Note: the PDK is modified. The flow below ran on ASAP7 with modified .lib files, in which the cells' delays, pin capacitances and power were randomly rescaled. The results are therefore not those of the original ASAP7. The other PDK files (.lef, .gds, wire RC) are unchanged.

--- src/rtl/ifu_pkg.sv ---
// ifu_pkg: fetch-state encoding and the opcode constants shared
// between the fetch unit and the control unit.
package ifu_pkg;

  typedef enum logic [1:0] {
    S_REQ,
    S_WAIT,
    S_HOLD,
    S_HALTED
  } fetch_state_e;

  // Opcode occupies the top OPC_W bits of every instruction word.
  localparam int unsigned OPC_W = 4;

  localparam logic [OPC_W-1:0] OPC_ADD  = 4'b0000;
  localparam logic [OPC_W-1:0] OPC_SUB  = 4'b0001;
  localparam logic [OPC_W-1:0] OPC_HALT = 4'b1111;

endpackage

--- src/rtl/ifu_prefetch_fifo.sv ---
// ifu_prefetch_fifo: 2-deep word buffer between memory response and
// the downstream instruction handshake (IFU_PREFETCH_EN builds only).
module ifu_prefetch_fifo
  import ifu_pkg::*;
#(
  parameter int unsigned DW = 24
) (
  input  logic          clk,
  input  logic          rst_n,
  input  logic          flush_i,
  input  logic          push_i,
  input  logic [DW-1:0] data_i,
  input  logic          pop_i,
  output logic [DW-1:0] data_o,
  output logic [1:0]    count_o,
  output logic          empty_o
);

  logic [DW-1:0] mem_q [2];
  logic          wr_q;
  logic          rd_q;
  logic [1:0]    cnt_q;

  always_ff @(posedge clk or negedge rst_n) begin
    if (!rst_n) begin
      mem_q[0] <= '0;
      mem_q[1] <= '0;
      wr_q     <= 1'b0;
      rd_q     <= 1'b0;
      cnt_q    <= 2'd0;
    end else if (flush_i) begin
      wr_q  <= 1'b0;
      rd_q  <= 1'b0;
      cnt_q <= 2'd0;
    end else begin
      if (push_i) begin
        mem_q[wr_q] <= data_i;
        wr_q        <= ~wr_q;
      end
      if (pop_i) begin
        rd_q <= ~rd_q;
      end
      cnt_q <= cnt_q + {1'b0, push_i} - {1'b0, pop_i};
    end
  end

  assign data_o  = mem_q[rd_q];
  assign count_o = cnt_q;
  assign empty_o = (cnt_q == 2'd0);

endmodule

--- src/rtl/instr_fetch_unit.sv ---
// instr_fetch_unit: PC sequencer, single-outstanding imem fetch and
// instruction handshake. IFU_PREFETCH_EN adds a 2-entry prefetch FIFO.
module instr_fetch_unit
  import ifu_pkg::*;
#(
  parameter int unsigned       PC_W     = 8,
  parameter int unsigned       INSTR_W  = 16,
  parameter logic [PC_W-1:0]   RESET_PC = '0,
  parameter logic [OPC_W-1:0]  HALT_OPC = OPC_HALT
) (
  input  logic               clk,
  input  logic               rst_n,
  output logic               imem_req,
  output logic [PC_W-1:0]    imem_addr,
  input  logic               imem_gnt,
  input  logic               imem_rvalid,
  input  logic [INSTR_W-1:0] imem_rdata,
  input  logic               redirect_valid,
  input  logic [PC_W-1:0]    redirect_pc,
  output logic               instr_valid,
  input  logic               instr_ready,
  output logic [INSTR_W-1:0] instr,
  output logic [OPC_W-1:0]   opcode,
  output logic [PC_W-1:0]    instr_pc,
  output logic               halted
);

  fetch_state_e    state_q, state_d;
  logic [PC_W-1:0] pc_q, pc_d;
  logic [PC_W-1:0] fetch_pc_q, fetch_pc_d;
  logic            req_q, req_d;
  logic            drop_q, drop_d;
  logic            halted_q, halted_d;
  logic            gnt_fire;
  logic            in_flight;

  assign gnt_fire  = req_q & imem_gnt;
  // A response is still owed unless it is arriving right now.
  assign in_flight = gnt_fire |
                     ((state_q == S_WAIT) & ~imem_rvalid);

  assign imem_req  = req_q;
  assign imem_addr = pc_q;
  assign halted    = halted_q;
  assign opcode    = instr[INSTR_W-1 -: OPC_W];

`ifdef IFU_PREFETCH_EN

  localparam int unsigned DW = PC_W + INSTR_W;

  logic          push;
  logic          pop;
  logic          fifo_empty;
  logic [1:0]    fifo_cnt;
  logic [1:0]    cnt_next;
  logic [DW-1:0] head;

  assign push = (state_q == S_WAIT) & imem_rvalid &
                ~drop_q & ~redirect_valid;
  assign pop  = ~fifo_empty & instr_ready;

  ifu_prefetch_fifo #(
    .DW (DW)
  ) u_fifo (
    .clk     (clk),
    .rst_n   (rst_n),
    .flush_i (redirect_valid),
    .push_i  (push),
    .data_i  ({fetch_pc_q, imem_rdata}),
    .pop_i   (pop),
    .data_o  (head),
    .count_o (fifo_cnt),
    .empty_o (fifo_empty)
  );

  assign instr_valid = ~fifo_empty;
  assign instr       = head[INSTR_W-1:0];
  assign instr_pc    = head[DW-1 -: PC_W];

  assign cnt_next = redirect_valid ? 2'd0 :
                    fifo_cnt + {1'b0, push} - {1'b0, pop};

  always_comb begin
    state_d    = state_q;
    pc_d       = pc_q;
    fetch_pc_d = fetch_pc_q;
    drop_d     = drop_q;
    halted_d   = halted_q;
    unique case (state_q)
      S_REQ: begin
        if (gnt_fire) begin
          fetch_pc_d = pc_q;
          pc_d       = pc_q + 1'b1;
          state_d    = S_WAIT;
        end
      end
      S_WAIT: begin
        if (imem_rvalid) begin
          if (drop_q) begin
            drop_d  = 1'b0;
            state_d = S_REQ;
          end else if (imem_rdata[INSTR_W-1 -: OPC_W] == HALT_OPC) begin
            state_d = S_HALTED;
          end else begin
            state_d = S_REQ;
          end
        end
      end
      S_HOLD:   state_d = S_REQ;
      S_HALTED: state_d = S_HALTED;
      default:  state_d = S_REQ;
    endcase
    if (pop && (instr[INSTR_W-1 -: OPC_W] == HALT_OPC)) begin
      halted_d = 1'b1;
    end
    if (redirect_valid) begin
      pc_d     = redirect_pc;
      halted_d = 1'b0;
      if (in_flight) begin
        drop_d  = 1'b1;
        state_d = S_WAIT;
      end else begin
        drop_d  = 1'b0;
        state_d = S_REQ;
      end
    end
    req_d = (state_d == S_REQ) && (cnt_next != 2'd2);
  end

`else

  logic [INSTR_W-1:0] instr_q, instr_d;
  logic [PC_W-1:0]    ipc_q, ipc_d;
  logic               valid_q, valid_d;
  logic               accept;

  assign accept      = valid_q & instr_ready;
  assign instr_valid = valid_q;
  assign instr       = instr_q;
  assign instr_pc    = ipc_q;

  always_comb begin
    state_d    = state_q;
    pc_d       = pc_q;
    fetch_pc_d = fetch_pc_q;
    drop_d     = drop_q;
    instr_d    = instr_q;
    ipc_d      = ipc_q;
    valid_d    = valid_q;
    unique case (state_q)
      S_REQ: begin
        if (gnt_fire) begin
          fetch_pc_d = pc_q;
          pc_d       = pc_q + 1'b1;
          state_d    = S_WAIT;
        end
      end
      S_WAIT: begin
        if (imem_rvalid) begin
          if (drop_q) begin
            drop_d  = 1'b0;
            state_d = S_REQ;
          end else begin
            instr_d = imem_rdata;
            ipc_d   = fetch_pc_q;
            valid_d = 1'b1;
            state_d = S_HOLD;
          end
        end
      end
      S_HOLD: begin
        if (accept) begin
          valid_d = 1'b0;
          state_d = (opcode == HALT_OPC) ? S_HALTED : S_REQ;
        end
      end
      S_HALTED: state_d = S_HALTED;
      default:  state_d = S_REQ;
    endcase
    if (redirect_valid) begin
      pc_d    = redirect_pc;
      valid_d = 1'b0;
      instr_d = instr_q;
      ipc_d   = ipc_q;
      if (in_flight) begin
        drop_d  = 1'b1;
        state_d = S_WAIT;
      end else begin
        drop_d  = 1'b0;
        state_d = S_REQ;
      end
    end
    req_d    = (state_d == S_REQ);
    halted_d = (state_d == S_HALTED);
  end

  always_ff @(posedge clk or negedge rst_n) begin
    if (!rst_n) begin
      instr_q <= '0;
      ipc_q   <= '0;
      valid_q <= 1'b0;
    end else begin
      instr_q <= instr_d;
      ipc_q   <= ipc_d;
      valid_q <= valid_d;
    end
  end

`endif

  always_ff @(posedge clk or negedge rst_n) begin
    if (!rst_n) begin
      state_q    <= S_REQ;
      pc_q       <= RESET_PC;
      fetch_pc_q <= '0;
      req_q      <= 1'b0;
      drop_q     <= 1'b0;
      halted_q   <= 1'b0;
    end else begin
      state_q    <= state_d;
      pc_q       <= pc_d;
      fetch_pc_q <= fetch_pc_d;
      req_q      <= req_d;
      drop_q     <= drop_d;
      halted_q   <= halted_d;
    end
  end

endmodule
--- config.mk ---
export PLATFORM = asap7
export DESIGN_NAME = instr_fetch_unit
export DESIGN_NICKNAME = d
export VERILOG_FILES = /design/src/rtl/ifu_pkg.sv /design/src/rtl/ifu_prefetch_fifo.sv /design/src/rtl/instr_fetch_unit.sv
export SDC_FILE = /design/constraint.sdc
export NUM_CORES = 1
export LEC_CHECK = 0
export ABC_AREA = 1
export BC_NLDM_LIB_FILES = /design/modified/asap7sc7p5t_AO_RVT_FF_nldm_211120.lib /design/modified/asap7sc7p5t_INVBUF_RVT_FF_nldm_220122.lib /design/modified/asap7sc7p5t_OA_RVT_FF_nldm_211120.lib /design/modified/asap7sc7p5t_SIMPLE_RVT_FF_nldm_211120.lib /design/modified/asap7sc7p5t_SEQ_RVT_FF_nldm_220123.lib
export BUFFER_PORTS_ARGS = -buffer_cell BUFx2_ASAP7_75t_R
export CORE_ASPECT_RATIO = 0.6
export CORE_MARGIN = 1.5
export CORE_UTILIZATION = 30
export CORNER = BC
export DETAILED_ROUTE_END_ITERATION = 10
export PLACE_DENSITY = 0.64
export SETUP_SLACK_MARGIN = 15.0
export SLEW_MARGIN = 40
export SYNTH_ARGS = -nofsm -noshare
export SYNTH_HDL_FRONTEND = slang
export SYNTH_HIERARCHICAL = 1
export SYNTH_MINIMUM_KEEP_SIZE = 0
export SYNTH_SLANG_ARGS = --single-unit
--- constraint.sdc ---
# times in ps, capacitances in fF
create_clock -name clk -period 350 [get_ports clk]
set_input_delay 35 -clock clk [delete_from_list [all_inputs] [get_ports clk]]
set_output_delay 35 -clock clk [all_outputs]
set_load 2 [all_outputs]
--- asap7_excerpts/config.mk ---
# Excerpt of asap7/config.mk
# The design's config.mk overrides what is set with ?=.
export DONT_USE_CELLS          = *x1p*_ASAP7* *xp*_ASAP7*
export DONT_USE_CELLS          += SDF* ICG*
export IO_PLACER_H             ?= M4
export IO_PLACER_V             ?= M5
export MIN_ROUTING_LAYER       ?= M2
export MIN_CLK_ROUTING_LAYER   ?= M4
export MAX_ROUTING_LAYER       ?= M7
--- asap7_excerpts/tech.lef ---
# Excerpt of asap7/lef/asap7_tech_1x_201209.lef
LAYER M1
  TYPE ROUTING ;
  DIRECTION VERTICAL ;
  PITCH 0.036 ;
  WIDTH 0.018 ;
END M1
LAYER M2
  TYPE ROUTING ;
  DIRECTION HORIZONTAL ;
  WIDTH 0.018 ;
  PITCH 0.045 0.036 ;
END M2
LAYER M3
  TYPE ROUTING ;
  DIRECTION VERTICAL ;
  PITCH 0.036 ;
  WIDTH 0.018 ;
END M3
LAYER M4
  TYPE ROUTING ;
  DIRECTION HORIZONTAL ;
  PITCH 0.048 ;
  WIDTH 0.024 ;
END M4
LAYER M5
  TYPE ROUTING ;
  DIRECTION VERTICAL ;
  PITCH 0.048 ;
  WIDTH 0.024 ;
END M5
LAYER M6
  TYPE ROUTING ;
  DIRECTION HORIZONTAL ;
  PITCH 0.064 ;
  WIDTH 0.032 ;
END M6
LAYER M7
  TYPE ROUTING ;
  DIRECTION VERTICAL ;
  PITCH 0.064 ;
  WIDTH 0.032 ;
  TYPE ROUTING ;
  DIRECTION VERTICAL ;
END M7
# Excerpt of asap7/lef/asap7sc7p5t_28_R_1x_220121a.lef
SITE asap7sc7p5t
  CLASS CORE ;
  SIZE 0.054 BY 0.270 ;
END asap7sc7p5t
--- asap7_excerpts/setRC.tcl ---
# Excerpt of asap7/setRC.tcl
# kohm/um and fF/um, for estimates until the routed wires are extracted.
set_layer_rc -layer M2 -resistance 4.62311E-02 -capacitance 1.84542E-01
set_layer_rc -layer M3 -resistance 3.63251E-02 -capacitance 1.53955E-01
set_layer_rc -layer M4 -resistance 2.03083E-02 -capacitance 1.89434E-01
set_layer_rc -layer M5 -resistance 1.93005E-02 -capacitance 1.71593E-01
set_layer_rc -layer M6 -resistance 1.18619E-02 -capacitance 1.76146E-01
set_layer_rc -layer M7 -resistance 1.25311E-02 -capacitance 1.47030E-01
set_wire_rc -signal -resistance 3.23151E-02 -capacitance 1.73323E-01
set_wire_rc -clock -resistance 5.13971E-02 -capacitance 1.44549E-01
--- asap7_excerpts/modified/cells.lib ---
/* modified .lib (not the original values) */
/* Excerpt of the modified library that the flow read. It holds, for a selection of cell families,
   the type with the most total area after synthesis of the first run. It also covers part of the
   worst setup path after synthesis of the first run. Some of that path's arcs have their delay
   table, with only the index points near the path's slews and loads. Where several tables fit an
   arc's edges, the slowest sets its delay; tables that set no delay on this path are left out. The
   other tables are samples, cut to their first index points. All files have the units and
   conditions of the first. Everything else is left out. */
/* /design/modified/asap7sc7p5t_AO_RVT_FF_nldm_211120.lib (modified) */
library (asap7sc7p5t_AO_RVT_FF_nldm_211120) {
  delay_model : table_lookup;
  capacitive_load_unit (1,ff);
  leakage_power_unit : "1pW";
  time_unit : "1ps";
  voltage_unit : "1V";
  nom_voltage : 0.77;
  lu_table_template (delay_template_7x7_x1) {
    variable_1 : input_net_transition;
    variable_2 : total_output_net_capacitance;
  }
  power_lut_template (power_template_7x7_x1) {
    variable_1 : input_transition_time;
    variable_2 : total_output_net_capacitance;
  }
  cell (AO21x1_ASAP7_75t_R) {
    area : 0.08748;
    leakage_power () {
      value : 86.936;
    }
    pin (Y) {
      direction : output;
      function : "(A1 * A2) + (B)";
      internal_power () {
        related_pin : "B";
        when : "(!A1 * !A2)";
        rise_power (power_template_7x7_x1) {
          index_1 ("5, 10, 20");
          index_2 ("0.72, 1.44");
          values ( \
            "0.0859485, 0.0899919", \
            "0.0818216, 0.0851488", \
            "0.0794052, 0.0824212" \
          );
        }
      }
    }
    pin (A1) {
      direction : input;
      capacitance : 0.651008;
    }
    pin (A2) {
      direction : input;
      capacitance : 0.665882;
    }
    pin (B) {
      direction : input;
      capacitance : 0.666186;
    }
  }
  cell (AO21x2_ASAP7_75t_R) {
    area : 0.10206;
    pin (Y) {
      direction : output;
      function : "(A1 * A2) + (B)";
      timing () {
        related_pin : "B";
        timing_sense : positive_unate;
        timing_type : combinational;
        when : "(!A1 * A2)";
        cell_rise (delay_template_7x7_x1) {
          index_1 ("10, 20");
          index_2 ("1.44, 2.88, 5.76");
          values ( \
            "25.7205, 30.0622, 37.8559", \
            "30.6747, 35.0694, 42.8878" \
          );
        }
      }
    }
    pin (A1) {
      direction : input;
      capacitance : 0.650617;
    }
    pin (A2) {
      direction : input;
      capacitance : 0.667336;
    }
    pin (B) {
      direction : input;
      capacitance : 0.667602;
    }
  }
}
/* /design/modified/asap7sc7p5t_INVBUF_RVT_FF_nldm_220122.lib (modified) */
library (asap7sc7p5t_INVBUF_RVT_FF_nldm_211120) {
  lu_table_template (delay_template_7x7_x1) {
    variable_1 : input_net_transition;
    variable_2 : total_output_net_capacitance;
  }
  cell (BUFx2_ASAP7_75t_R) {
    area : 0.0729;
    leakage_power () {
      value : 95.6765;
    }
    pin (Y) {
      direction : output;
      function : "A";
    }
    pin (A) {
      direction : input;
      capacitance : 0.68091;
    }
  }
  cell (BUFx6f_ASAP7_75t_R) {
    area : 0.1458;
    pin (Y) {
      direction : output;
      function : "A";
      timing () {
        related_pin : "A";
        timing_sense : positive_unate;
        timing_type : combinational;
        cell_fall (delay_template_7x7_x1) {
          index_1 ("10, 20, 40");
          index_2 ("5.76, 11.52, 23.04");
          values ( \
            "15.2838, 18.0999, 23.049", \
            "18.4464, 21.2109, 26.1573", \
            "23.0418, 25.9345, 30.9876" \
          );
        }
      }
    }
    pin (A) {
      direction : input;
      capacitance : 1.57313;
    }
  }
  cell (INVx1_ASAP7_75t_R) {
    area : 0.04374;
    leakage_power () {
      value : 47.6197;
    }
    pin (Y) {
      direction : output;
      function : "!A";
    }
    pin (A) {
      direction : input;
      capacitance : 0.69739;
    }
  }
  cell (INVx2_ASAP7_75t_R) {
    area : 0.05832;
    pin (Y) {
      direction : output;
      function : "!A";
      timing () {
        related_pin : "A";
        timing_sense : negative_unate;
        timing_type : combinational;
        cell_rise (delay_template_7x7_x1) {
          index_1 ("40, 80");
          index_2 ("1.44, 2.88");
          values ( \
            "11.1976, 15.2501", \
            "15.0373, 20.5675" \
          );
        }
      }
    }
    pin (A) {
      direction : input;
      capacitance : 1.34686;
    }
  }
}
/* /design/modified/asap7sc7p5t_OA_RVT_FF_nldm_211120.lib (modified) */
library (asap7sc7p5t_OA_RVT_FF_nldm_211120) {
  lu_table_template (delay_template_7x7_x1) {
    variable_1 : input_net_transition;
    variable_2 : total_output_net_capacitance;
  }
  cell (OA21x2_ASAP7_75t_R) {
    area : 0.10206;
    leakage_power () {
      value : 94.7144;
    }
    pin (Y) {
      direction : output;
      function : "(A1 * B) + (A2 * B)";
      timing () {
        related_pin : "A1";
        timing_sense : positive_unate;
        timing_type : combinational;
        cell_rise (delay_template_7x7_x1) {
          index_1 ("5, 10, 20");
          index_2 ("1.44, 2.88");
          values ( \
            "29.6666, 34.4666", \
            "32.4386, 37.2398", \
            "37.7534, 42.5051" \
          );
        }
      }
    }
    pin (A1) {
      direction : input;
      capacitance : 0.655458;
    }
    pin (A2) {
      direction : input;
      capacitance : 0.687399;
    }
    pin (B) {
      direction : input;
      capacitance : 0.6745;
    }
  }
}
/* /design/modified/asap7sc7p5t_SIMPLE_RVT_FF_nldm_211120.lib (modified) */
library (asap7sc7p5t_SIMPLE_RVT_FF_nldm_250407) {
  lu_table_template (delay_template_7x7) {
    variable_1 : input_net_transition;
    variable_2 : total_output_net_capacitance;
  }
  power_lut_template (power_template_7x7) {
    variable_1 : input_transition_time;
    variable_2 : total_output_net_capacitance;
  }
  cell (AND3x1_ASAP7_75t_R) {
    area : 0.08748;
    cell_leakage_power : 60.6134;
    leakage_power () {
      value : 60.6134;
    }
    pin (Y) {
      direction : output;
      function : "(A * B * C)";
      timing () {
        related_pin : "A";
        timing_sense : positive_unate;
        timing_type : combinational;
        cell_rise (delay_template_7x7) {
          index_1 ("10, 20, 40");
          index_2 ("1.44, 2.88");
          values ( \
            "21.8946, 26.7819", \
            "24.6969, 29.5996", \
            "28.4801, 33.5092" \
          );
        }
      }
    }
    pin (A) {
      direction : input;
      capacitance : 0.744787;
    }
    pin (B) {
      direction : input;
      capacitance : 0.69819;
    }
    pin (C) {
      direction : input;
      capacitance : 0.735775;
    }
  }
  cell (NAND2x1_ASAP7_75t_R) {
    area : 0.08748;
    cell_leakage_power : 106.613;
    leakage_power () {
      value : 106.613;
    }
    pin (Y) {
      direction : output;
      function : "(!A) + (!B)";
    }
    pin (A) {
      direction : input;
      capacitance : 1.30557;
    }
    pin (B) {
      direction : input;
      capacitance : 1.30747;
    }
  }
  cell (NAND2x2_ASAP7_75t_R) {
    area : 0.1458;
    pin (Y) {
      direction : output;
      function : "(!A) + (!B)";
      timing () {
        related_pin : "B";
        timing_sense : negative_unate;
        timing_type : combinational;
        cell_fall (delay_template_7x7) {
          index_1 ("10, 20");
          index_2 ("2.88, 5.76, 11.52");
          values ( \
            "12.8548, 17.6212, 26.8657", \
            "15.8692, 21.955, 31.6799" \
          );
        }
      }
    }
    pin (A) {
      direction : input;
      capacitance : 2.5399;
    }
    pin (B) {
      direction : input;
      capacitance : 2.68833;
    }
  }
  cell (NOR2x1_ASAP7_75t_R) {
    area : 0.08748;
    cell_leakage_power : 43.1205;
    leakage_power () {
      value : 43.1205;
    }
    pin (Y) {
      direction : output;
      function : "(!A * !B)";
      timing () {
        related_pin : "B";
        timing_sense : negative_unate;
        timing_type : combinational;
        cell_rise (delay_template_7x7) {
          index_1 ("5, 10, 20");
          index_2 ("0.72, 1.44");
          values ( \
            "6.21196, 8.2528", \
            "7.64478, 9.8073", \
            "9.4835, 12.3786" \
          );
        }
      }
      internal_power () {
        related_pin : "B";
        rise_power (power_template_7x7) {
          index_1 ("5, 10, 20");
          index_2 ("0.72, 1.44");
          values ( \
            "0.524499, 0.536621", \
            "0.511023, 0.521075", \
            "0.508641, 0.513742" \
          );
        }
      }
    }
    pin (A) {
      direction : input;
      capacitance : 1.22017;
    }
    pin (B) {
      direction : input;
      capacitance : 1.23669;
    }
  }
  cell (TIEHIx1_ASAP7_75t_R) {
    area : 0.04374;
    cell_leakage_power : 0.78701;
    leakage_power () {
      value : 0.78701;
    }
    pin (H) {
      direction : output;
      function : "1";
    }
  }
  cell (XOR2x2_ASAP7_75t_R) {
    area : 0.16038;
    cell_leakage_power : 233.426;
    leakage_power () {
      value : 233.426;
    }
    pin (Y) {
      direction : output;
      function : "(A * !B) + (!A * B)";
      timing () {
        related_pin : "A";
        timing_sense : non_unate;
        timing_type : combinational;
        cell_rise (delay_template_7x7) {
          index_1 ("5, 10, 20");
          index_2 ("1.44, 2.88");
          values ( \
            "26.2874, 29.2294", \
            "27.9572, 30.9039", \
            "30.8613, 33.8104" \
          );
        }
      }
    }
    pin (A) {
      direction : input;
      capacitance : 1.28462;
    }
    pin (B) {
      direction : input;
      capacitance : 1.39544;
    }
  }
}
/* /design/modified/asap7sc7p5t_SEQ_RVT_FF_nldm_220123.lib (modified) */
library (asap7sc7p5t_SEQ_RVT_FF_nldm_220123) {
  lu_table_template (delay_template_7x7) {
    variable_1 : input_net_transition;
    variable_2 : total_output_net_capacitance;
  }
  power_lut_template (passive_power_template_7x1) {
    variable_1 : input_transition_time;
  }
  cell (DFFASRHQNx1_ASAP7_75t_R) {
    area : 0.37908;
    leakage_power () {
      value : 143.003;
    }
    pin (QN) {
      direction : output;
      function : "IQN";
      timing () {
        related_pin : "CLK";
        timing_sense : non_unate;
        timing_type : rising_edge;
        cell_fall (delay_template_7x7) {
          index_1 ("5, 10");
          index_2 ("1.44, 2.88, 5.76, 11.52");
          values ( \
            "50.9553, 58.9133, 71.0513, 90.6264", \
            "52.8922, 60.8511, 72.9854, 92.5597" \
          );
        }
      }
    }
    pin (CLK) {
      direction : input;
      capacitance : 0.503152;
      internal_power () {
        when : "(!D * !RESETN * !SETN * !QN)";
        rise_power (passive_power_template_7x1) {
          index_1 ("5, 10");
          values ( \
            "0.284325, 0.280211" \
          );
        }
      }
    }
    pin (D) {
      direction : input;
      capacitance : 0.623429;
    }
    pin (RESETN) {
      direction : input;
      capacitance : 0.802909;
    }
    pin (SETN) {
      direction : input;
      capacitance : 1.16446;
    }
    ff (IQN,IQNN) {
      clear : "!SETN";
      clocked_on : "CLK";
      next_state : "!D";
      preset : "!RESETN";
    }
  }
}
Results with the modified .lib:
---- Cells and area after synthesis of the first run, for the excerpt's cell types ----
instances and area
  cell             count  area (um2)
  DFFASRHQNx1      46     17.438
  NOR2x1           45     3.937
  AO21x1           31     2.712
  INVx1            58     2.537
  AND3x1           25     2.187
  XOR2x2           6      0.962
  BUFx2            7      0.510
  BUFx6f           2      0.292
  INVx2            3      0.175
  NAND2x1          2      0.175
  NAND2x2          1      0.146
  AO21x2           1      0.102
  OA21x2           1      0.102
  TIEHIx1          1      0.044
  other types (8)  31     3.514
  all cells        260    34.832

---- Worst setup path after synthesis of the first run, arc by arc ----
Ideal clock, no wire load.
start of the path
  path type ............................... reg2reg
  launch clock arrival .................... 0.0 ps
arc by arc
  cell         pins       edge in and out  input slew (ps)  fanout  load (fF)  arc delay (ps)  output arrival (ps)
  DFFASRHQNx1  CLK to QN  rise to fall     0.0              5       4.74       64.8            64.8
  INVx2        A to Y     fall to rise     44.9             2       1.49       11.8            76.6
  AND3x1       A to Y     rise to rise     14.2             1       1.57       23.5            100.2
  BUFx6f       A to Y     rise to rise     16.3             10      9.87       18.5            118.7
  NAND2x2      B to Y     rise to fall     13.7             6       6.37       20.2            138.9
  BUFx6f       A to Y     fall to fall     31.4             10      10.07      23.2            162.1
  NOR2x1       B to Y     fall to rise     12.9             1       0.66       8.0             170.1
  AO21x2       B to Y     rise to rise     11.5             1       0.62       24.0            194.1
end of the path
  data arrival time ....................... 194.1 ps
  required time ........................... 330.9 ps
  setup slack ............................. 136.8 ps

Results with the modified .lib:
==> flow_metrics.env, run 1 <==
export IMPL_status="completed"
export IMPL_max_clock_freq_mhz=3620
export IMPL_cp_start_kind="register"
export IMPL_irDropWorstVdd_uv=3204
export IMPL_final_max_slew_viol_count=0
export IMPL_yosys_warnings=32
export IMPL_finClkSkew_ps=2.784
export IMPL_yosysTopAreaCellShare=0.5006
export IMPL_end_kind="register"
export IMPL_grt_start_max_net_pins=47
export IMPL_p_clk_frac=0.144
export IMPL_grt_pass1_vias=2297
export IMPL_yosys_top_cells_area="DFFASRHQNx1, NOR2x1, AO21x1"
export IMPL_worstSetupPathType="register to register"
export IMPL_setup_slack_ps=73.74
export IMPL_yosysUniqueCellTypes=22
export IMPL_swShare=0.4429
export IMPL_async_reset_ff_frac=1.000
export IMPL_drc=0
export IMPL_cts_hold_buf=0
export IMPL_die_h_um=11.35
export IMPL_clock_sinks=46
export IMPL_cts_tree="built"
export IMPL_power_frac_comb=0.463
export IMPL_finalSetupViolations=0
export IMPL_clk_path_buf_depth=2
export IMPL_n_antenna_cell=0
export IMPL_num_vias=2433
export IMPL_p_switching_uw=338.9
export IMPL_initial_core_util=0.3099
export IMPL_clk_latency_ps=45
export IMPL_clockRootBuffer="BUFx4"
export IMPL_ys_seq_elements=46
export IMPL_rsz0062_at_grt="false"
export IMPL_seq_power_share=0.393
export IMPL_yosys_most_used_dff="DFFASRHQNx1"
export IMPL_leakagePower_nw=19.34
export IMPL_routed_via_density=5.645
export IMPL_drtPass1Iterations=2
export IMPL_power_uw=765.3
export IMPL_drt_initial_drc_count=26
export IMPL_syn_to_final_growth_pct=24.74
export IMPL_power_density_mw_per_mm2=17610
export IMPL_cts_setup_buffers=0
export IMPL_wl_m4_um=66
export IMPL_critPathMaxFanout=24
export IMPL_required_ps=380
export IMPL_hold_ws_ps=9.641
export IMPL_post_cts_resized=0
export IMPL_core_area_um2=112.4
export IMPL_hold_class="input port to asynchronous set/reset pin"
export IMPL_dp_hpwl_um=564.4
export IMPL_crit_arrival_ps=306
export IMPL_die_x_um=16.91
export IMPL_io_pin_count=69
export IMPL_h_tree_depth=2
export IMPL_p_int_uw=426.4
export IMPL_finalNetCount=400
export IMPL_synthesis_area_um2=34.83
export IMPL_routed_wl_um=717
export IMPL_syn_avg_cell_area_um2=0.1340
export IMPL_gp_congestion=0.5340
export IMPL_clkTransAtPathRegs_ps=21
export IMPL_wl_per_cell_um=1.664
export IMPL_fin_crit_ps=276.3
export IMPL_port_buffers=68
export IMPL_hold_viol_final=0
export IMPL_antenna_left=0
export IMPL_die_area_um2=191.9
export IMPL_tns_ps=0
export IMPL_final_util=0.3865
export IMPL_route_layer_m2_wl_um=332
export IMPL_synthCells=260
export IMPL_slew_headroom=0.5135
export IMPL_grt_usage=0.04705
export IMPL_drive_gt1_frac=0.2776
export IMPL_place_worst_setup_slack_ps=62.29
export IMPL_grt_first_pass_wirelength_um=1134
export IMPL_ys_seq_area_frac=0.5006
export IMPL_rows=30
export IMPL_timing_final_crit_share=0.7893
export IMPL_maxCapViolCount=0
export IMPL_cts_made_buffers=5
export IMPL_yosysTopAreaCell="DFFASRHQNx1"
export IMPL_worst_slew_pin_transition_ps=155.7
export IMPL_grt_overflow_total=0
export IMPL_dr_wl_m3_um=281
## cells in the mapped netlist, drive strengths merged, types with 3 or more instances
library cell  instances
DFFASRHQN            46
XOR2                  6
AO21                 32
AOI21                 4
AND3                 25
AND2                  9
BUF                  13
NOR2                 46
AND4                  4
NAND2                 3
NOR3                  7
INV                  62
## placed cells by master (no fill, tap or decap)
cell type,count
AND2x2,9
AND3x1,25
AND4x1,4
AO21x1,31
AO21x2,1
AOI21x1,4
BUFx2,68
BUFx3,3
BUFx4,5
BUFx6f,1
DFFASRHQNx1,46
INVx1,58
INVx2,3
INVx3,2
INVx5,1
NAND2x1,2
NAND2x2,1
NOR2x1,45
NOR2x2,1
NOR3x1,7
OA21x2,1
TIEHIx1,46
XNOR2x2,1
XOR2x2,6
## power by group through the flow
stage,Clock (mW),Combinational (mW),Sequential [mW]
after floorplan,0,0.268,0.301
after global placement,0,0.357,0.306
after detailed placement,0,0.359,0.306
after CTS,0.114,0.360,0.301
after global routing,0.120,0.377,0.306
final,0.110,0.354,0.301
## critical path, cell delays in order (launching register included)
cell         delay (ps)
DFFASRHQNx1          52
INVx1                19
NOR2x2               30
NAND2x2              86
BUFx3                36
AO21x1               33
## cells by family (layout without fill, tap and decap cells)
kind of cell,Yosys count,after routing,synth area share
compound gates,37,37,0.09711
xor+xnor,7,7,0.03223
flops,46,46,0.5006
other cells,1,46,0.001256
simple gates,94,94,0.2558
buf+inv,75,141,0.1130
## through the flow
step,instances,instance area [um2]
floorplan,305,36.80
global placement,423,42.62
detailed placement,423,42.62
CTS,431,43.45
global route,431,43.45
finish,431,43.45
## registers in the layout, indices dropped and copies added, names as in the netlist
register     flops
state_q          2
imem_addr        8
imem_req         1
fetch_pc_q       8
instr_valid      1
instr           16
instr_pc         8
drop_q           1
halted           1
## metal layers
| layer | track usage | up-vias | part of all wire |
|---|---|---|---|
| M7 | 0 | - | 0 |
| M6 | 0 | 0 | 0 |
| M5 | 0.01434 | 0 | 0.050 |
| M4 | 0.02421 | 46 | 0.092 |
| M3 | 0.08023 | 131 | 0.39 |
| M2 | 0.1128 | 1302 | 0.46 |
| M1 | - | 954 | - |
## path summary, 6_finish.rpt
path	to	depth (start not counted)	from	slack, ps
max	instr[12]	5	drop_q	74
min	instr_pc[2]	1	rst_n	10
max reg2reg	instr[12]	5	drop_q	74
min reg2reg	drop_q	3	drop_q	68
max in group asynchronous	drop_q	1	rst_n	307
min in group clk	imem_addr[3]	4	redirect_pc[3]	13
## final cells by class
class / count / area (um2)
multi-input cells: 138 / 13.41
flip-flops and latches: 46 / 17.44
repair buffers: 71 / 5.220
inverters: 62 / 2.785
clock buffers: 6 / 0.6561
well taps: 60 / 1.750
tie cells: 46 / 2.012
fillers: 596 / 68.96
clock inverters: 2 / 0.1750
Note: power is estimated with default switching activity, not from simulation.
==> run 2: changes to the inputs <==
ABC_AREA = 0   (was 1)
PLACE_DENSITY = 0.66   (was 0.64)
clock period = 240 ps   (was 350 ps; I/O delays follow)
Results with the modified .lib:
==> run 2 against run 1 <==
  * Worst setup slack lost 61 ps
  * First-iteration DRC count grew 120%
  * Routed wire length grew 2.1%
  * The flow now finishes with violations (negative hold slack)
  * Sequential share of layout area grew 0.45 points
  * Final area shrank 1.1%
  * Count of clock-buffer cells in the layout is the same
  * Die area shrank 5.3%
  * Total power grew 31%
  * Clock skew grew 0.41 ps
  * Sequential cell count is the same
==> flow_metrics.env, run 2 <==
export IMPL_layout_commonest_cell="BUFx2"
export IMPL_drive_gt1_frac=0.4600
export IMPL_critPathMaxFanout=4
export IMPL_cp_start_kind="register"
export IMPL_clk_path_buf_depth=2
export IMPL_wl_per_cell_um=1.794
export IMPL_synthesis_area_um2=32.47
export IMPL_seq_power_share=0.429
export IMPL_power_density_mw_per_mm2=23360
export IMPL_power_frac_comb=0.417
export IMPL_final_max_slew_viol_count=0
export IMPL_clkTransAtPathRegs_ps=22
export IMPL_yosysUniqueCellTypes=30
export IMPL_design_area_um2=42.97
export IMPL_h_tree_depth=2
export IMPL_irDropWorstVdd_uv=4240
export IMPL_hold_class="input port to asynchronous set/reset pin"
export IMPL_max_clock_freq_mhz=4401
export IMPL_grt_pass1_vias=2286
export IMPL_fin_crit_ps=227.2
export IMPL_cpPeakStageDelay_ps=59
export IMPL_cts_made_buffers=5
export IMPL_largest_reg_flops=16
export IMPL_yosys_most_used_dff="DFFASRHQNx1"
export IMPL_swShare=0.3982
export IMPL_ys_seq_area_frac=0.5370
export IMPL_clock_sinks=46
export IMPL_num_vias=2370
export IMPL_port_buffers=68
export IMPL_antenna_left=0
export IMPL_end_kind="register"
export IMPL_place_worst_setup_slack_ps=8.174
export IMPL_crit_arrival_ps=268
export IMPL_final_cell_mix="BUFx2, DFFASRHQNx1, TIEHIx1"
export IMPL_die_area_um2=181.7
export IMPL_rsz0062_at_grt="true"
export IMPL_clk_latency_ps=45
export IMPL_worst_slew_pin_transition_ps=154.5
export IMPL_yosys_top_cells_area="DFFASRHQNx1, OA21x2, AND2x2"
export IMPL_worstSetupPathType="register to register"
export IMPL_initial_core_util=0.3097
export IMPL_finClkSkew_ps=3.192
export IMPL_die_h_um=11.06
export IMPL_grt_usage=0.05046
export IMPL_leakagePower_nw=21.44
export IMPL_yosys_warnings=32
export IMPL_p_int_uw=604.1
export IMPL_hold_ws_ps=-2.585
export IMPL_timing_final_crit_share=0.9467
export IMPL_route_layer_m2_wl_um=312
export IMPL_cts_tree="built"
export IMPL_crit_slowest_cell="DFFASRHQNx1"
export IMPL_gp_congestion=0.5198
export IMPL_ys_seq_elements=46
export IMPL_drtPass1Iterations=2
export IMPL_finalNetCount=380
export IMPL_crit_buf_inv=1
export IMPL_dr_wl_m3_um=303
export IMPL_violations="negative hold slack"
export IMPL_critical_path_top_delay_family="simple AND/OR/NAND/NOR gates"
export IMPL_setup_slack_ps=12.80
export IMPL_path_cells="BUFx3 > NAND2x2 > OR5x2 > OR4x1 > OA211x2"
export IMPL_tns_ps=0
export IMPL_hold_viol_final=7
export IMPL_yosysTopAreaCell="DFFASRHQNx1"
export IMPL_finalSetupViolations=0
export IMPL_dp_hpwl_um=549.5
export IMPL_synth_commonest_cells="DFFASRHQNx1, INVx1, AND2x2, AO21x1, OA21x2"
export IMPL_core_area_um2=104.9
export IMPL_routed_via_density=5.809
export IMPL_p_clk_frac=0.154
export IMPL_syn_avg_cell_area_um2=0.1463
export IMPL_async_reset_ff_frac=1.000
export IMPL_grt_first_pass_wirelength_um=1168
export IMPL_syn_to_final_growth_pct=32.33
export IMPL_die_x_um=16.43
export IMPL_clockRootBuffer="BUFx4"
export IMPL_grt_start_max_net_pins=47
export IMPL_status="finished with violations"
export IMPL_rows=29
export IMPL_required_ps=281
export IMPL_power_mw=1.004
export IMPL_n_antenna_cell=0
export IMPL_yosysTopAreaCellShare=0.5370
export IMPL_routed_wl_um=732
export IMPL_wl_m4_um=71
export IMPL_slew_headroom=0.5172
export IMPL_drc=0
export IMPL_maxCapViolCount=0
export IMPL_placedInstanceArea_um2=41.31
export IMPL_synthCells=222
export IMPL_io_pin_count=69
export IMPL_drt_initial_drc_count=56
export IMPL_grt_overflow_total=0
export IMPL_fillCellCount=531
export IMPL_synth_most_common_cell="DFFASRHQNx1"
export IMPL_fin_cells=408
export IMPL_p_switching_uw=399.8
export IMPL_placed_cells=392
==> run 2: layout make-up <==
type / instances / area, um2 / area share
clock inverter: 1 / 0.07290 / 0.001697
clock buffer: 6 / 0.6853 / 0.01595
multi-input combinational: 120 / 12.26 / 0.2854
inverter: 42 / 1.837 / 0.04276
tie: 46 / 2.012 / 0.04683
timing repair buffer: 89 / 6.969 / 0.1622
tap: 58 / 1.691 / 0.03936
sequential: 46 / 17.44 / 0.4058
==> run 2: power by group through the flow <==
| stage | Clock (mW) | Combinational [mW] | Sequential [mW] |
|---|---|---|---|
| floorplan | 0 | 0.278 | 0.437 |
| global placement | 0 | 0.408 | 0.440 |
| detailed placement | 0 | 0.411 | 0.440 |
| CTS | 0.158 | 0.421 | 0.432 |
| global route | 0.167 | 0.447 | 0.437 |
| finish | 0.155 | 0.419 | 0.430 |
==> run 2: repair_timing <==
item,4_1_cts,5_1_grt
gates cloned,0,1
hold buffers,0,0
endpoints found under the setup margin,5,29
setup buffers,6,2
resized for setup,0,3
pin swaps,3,3
==> run 2: kinds of logic after synthesis <==
logic type                synth area share
other                             0.001347
and+or+nand+nor                     0.1953
buffers and inverters              0.08981
AOI/OAI and AO/OA                   0.1468
xor gates and xnor gates           0.02964
DFF                                 0.5370
==> run 2: metal layers <==
layer  part of all wire  track usage  up-vias
M1                    -            -      910
M5                0.061      0.02000        0
M4                0.097      0.02243       51
M3                 0.41      0.08591      136
M2                 0.43       0.1211     1273
M7                    0            0        -
M6                    0            0        0
==> run 2: path summary, 6_finish.rpt <==
check | start | to | slack, ps | depth (start not counted)
max | state_q[0] | imem_addr[3] | 13 | 5
min | rst_n | imem_addr[4] | -3 | 1
max reg2reg | state_q[0] | imem_addr[3] | 13 | 5
min reg2reg | instr[5] | instr[5] | 71 | 2
max in group asynchronous | rst_n | instr_pc[4] | 208 | 1
min in group clk | redirect_pc[1] | imem_addr[1] | 4 | 3
==> run 2: per-stage QoR <==
step | hold WS [ps] | utilization
after floorplan | 2.702 | -
final | -2.585 | 0.4098
after detailed placement | 52.31 | 0.3939
after global routing | 1.707 | 0.4098
after global placement | 51.93 | 0.3939
after CTS | 0.8050 | 0.4067
==> run 3: changes to the inputs <==
CELL_PAD_IN_SITES_DETAIL_PLACEMENT = 1   (was default)
CELL_PAD_IN_SITES_GLOBAL_PLACEMENT = 1   (was default)
PLACE_DENSITY = 0.76   (was 0.66)
Results with the modified .lib:
==> run 3 against run 2 <==
  * The run still ends with negative hold slack unresolved
  * Worst hold slack improved by 0.93 ps
  * Final area rose by 0.41%
  * Worst setup slack got worse by 2.3 ps
  * Die area did not move
  * Core utilization rose by 0.17 points
  * Count of clock-buffer cells in the layout rose by 2
  * Total power rose by 2.0%
  * Routed wire length rose by 2.0%
  * Clock skew fell by 0.59 ps
  * Critical endpoint unchanged
  * Largest cell class unchanged
  * Highest routed layer unchanged
==> flow_metrics.env, run 3 (synthesis results as in run 2) <==
export IMPL_grt_usage=0.05107
export IMPL_layout_commonest_cell="BUFx2"
export IMPL_core_area_um2=104.9
export IMPL_violations="negative hold slack"
export IMPL_final_cell_mix="BUFx2, DFFASRHQNx1, TIEHIx1"
export IMPL_n_antenna_cell=0
export IMPL_status="finished with violations"
export IMPL_gp_congestion=0.5275
export IMPL_timing_final_crit_share=0.9564
export IMPL_routed_via_density=5.765
export IMPL_num_vias=2352
export IMPL_fillCellCount=712
export IMPL_drc=0
export IMPL_r2r_cells=4
export IMPL_hold_viol_final=2
export IMPL_path_cells="BUFx3 > OR5x2 > OR4x1 > OA211x2"
export IMPL_port_buffers=68
export IMPL_worstSetupPathType="register to register"
export IMPL_clk_latency_ps=44
export IMPL_busiest_layer="M2"
export IMPL_largest_reg_flops=16
export IMPL_routed_wl_um=747
export IMPL_grt_overflow_total=0
export IMPL_power_density_mw_per_mm2=23730
export IMPL_h_tree_depth=2
export IMPL_io_pin_count=69
export IMPL_max_clock_freq_mhz=4356
export IMPL_syn_to_final_growth_pct=32.87
export IMPL_clockRootBuffer="BUFx4"
export IMPL_multi_input_area_um2=12.38
export IMPL_die_x_um=16.43
export IMPL_tns_ps=0
export IMPL_use_m4=0.01872
export IMPL_drive_gt1_frac=0.4686
export IMPL_maxCapViolCount=0
export IMPL_clk_path_buf_depth=2
export IMPL_use_m3=0.09280
export IMPL_final_max_slew_viol_count=0
export IMPL_rsz0062_at_grt="true"
export IMPL_end_kind="register"
export IMPL_finalNetCount=379
export IMPL_finalSetupViolations=0
export IMPL_worst_slew_pin_transition_ps=180.8
export IMPL_die_area_um2=181.7
export IMPL_hold_ws_ps=-1.655
export IMPL_irDropWorstVdd_uv=3945
export IMPL_regArea_um2=17.44
export IMPL_drt_initial_drc_count=25
export IMPL_die_h_um=11.06
export IMPL_slew_headroom=0.4350
export IMPL_cp_start_kind="register"
export IMPL_clkTransAtPathRegs_ps=20
export IMPL_cpPeakStageDelay_ps=65
export IMPL_crit_arrival_ps=268
export IMPL_initial_core_util=0.3097
export IMPL_grt_first_pass_wirelength_um=1175
export IMPL_grt_pass1_vias=2264
export IMPL_crit_slowest_cell="DFFASRHQNx1"
export IMPL_leakagePower_nw=21.42
export IMPL_hold_class="input port to asynchronous set/reset pin"
export IMPL_final_util=0.4114
export IMPL_dp_hpwl_um=592.5
export IMPL_antenna_left=0
export IMPL_critPathMaxFanout=4
export IMPL_wl_per_cell_um=1.831
export IMPL_fin_crit_ps=229.5
export IMPL_cts_made_buffers=5
export IMPL_m2_usage=0.1205
export IMPL_drtPass1Iterations=4
export IMPL_rows=29
export IMPL_cts_tree="built"
export IMPL_grt_start_max_net_pins=47
export IMPL_finClkSkew_ps=2.604
export IMPL_clock_sinks=46
export IMPL_required_ps=278
run 3: cell count changes in the layout (fill, tap and decap cells not counted), sizes merged:
cell / change
INV: -1
BUF: +1
run 3: critical path, delay by kind of cell (launching register included):
kind	cells	cell delay [ps]
DFF	1	65
buffers and inverters	1	21
and+or+nand+nor	2	87
AOI/OAI and AO/OA	1	49
run 3: power breakdown:
group	internal, mW	switching [mW]	total [mW]
combinational	0.179	0.240	0.419
clock	0.0717	0.0950	0.167
sequential	0.366	0.0721	0.439
total	0.617	0.407	1.02
run 3: path summary, 6_finish.rpt:
| path | endpoint | slack, ps | start |
|---|---|---|---|
| setup / recovery | imem_addr[3] | 10 | imem_addr[1] |
| hold reg to reg | instr[4] | 71 | instr[4] |
| min in group clk | imem_addr[1] | 4 | redirect_pc[1] |
| max in group asynchronous | instr[1] | 191 | rst_n |
| hold / removal | imem_addr[4] | -2 | rst_n |
| setup reg to reg | imem_addr[3] | 10 | imem_addr[1] |
run 3: timing repair:
action	4_1_cts	5_1_grt
hold endpoints to repair	0	2
pin swaps	5	5
cloned	0	1
setup buffers	2	2
setup endpoints to repair	26	38
resized for setup	2	4
hold buffers	0	1
run 3: per-layer routing:
metal / up-vias / routed length, um
M5: 0 / 40
M6: 0 / 0
M3: 118 / 335
M7: - / 0
M4: 55 / 50
M2: 1270 / 320
M1: 909 / -
run 3: per-stage QoR:
stage	setup slack [ps]	cell area (um2)	total power, mW	std cells
after floorplan	-8.963	34.79	0.7149	267
after global placement	9.827	41.48	0.8531	394
after detailed placement	3.674	41.48	0.8602	394
after CTS	10.79	42.62	1.025	404
after global routing	7.034	43.14	1.068	408
final	10.45	43.14	1.024	408
run 3: area by class of cell:
class	count	area share
sequential	46	0.4042
multi-input combinational	120	0.2869
timing repair buffer	88	0.1592
tie	46	0.04664
inverter	42	0.04292
tap	58	0.03920
clock buffer	8	0.02095
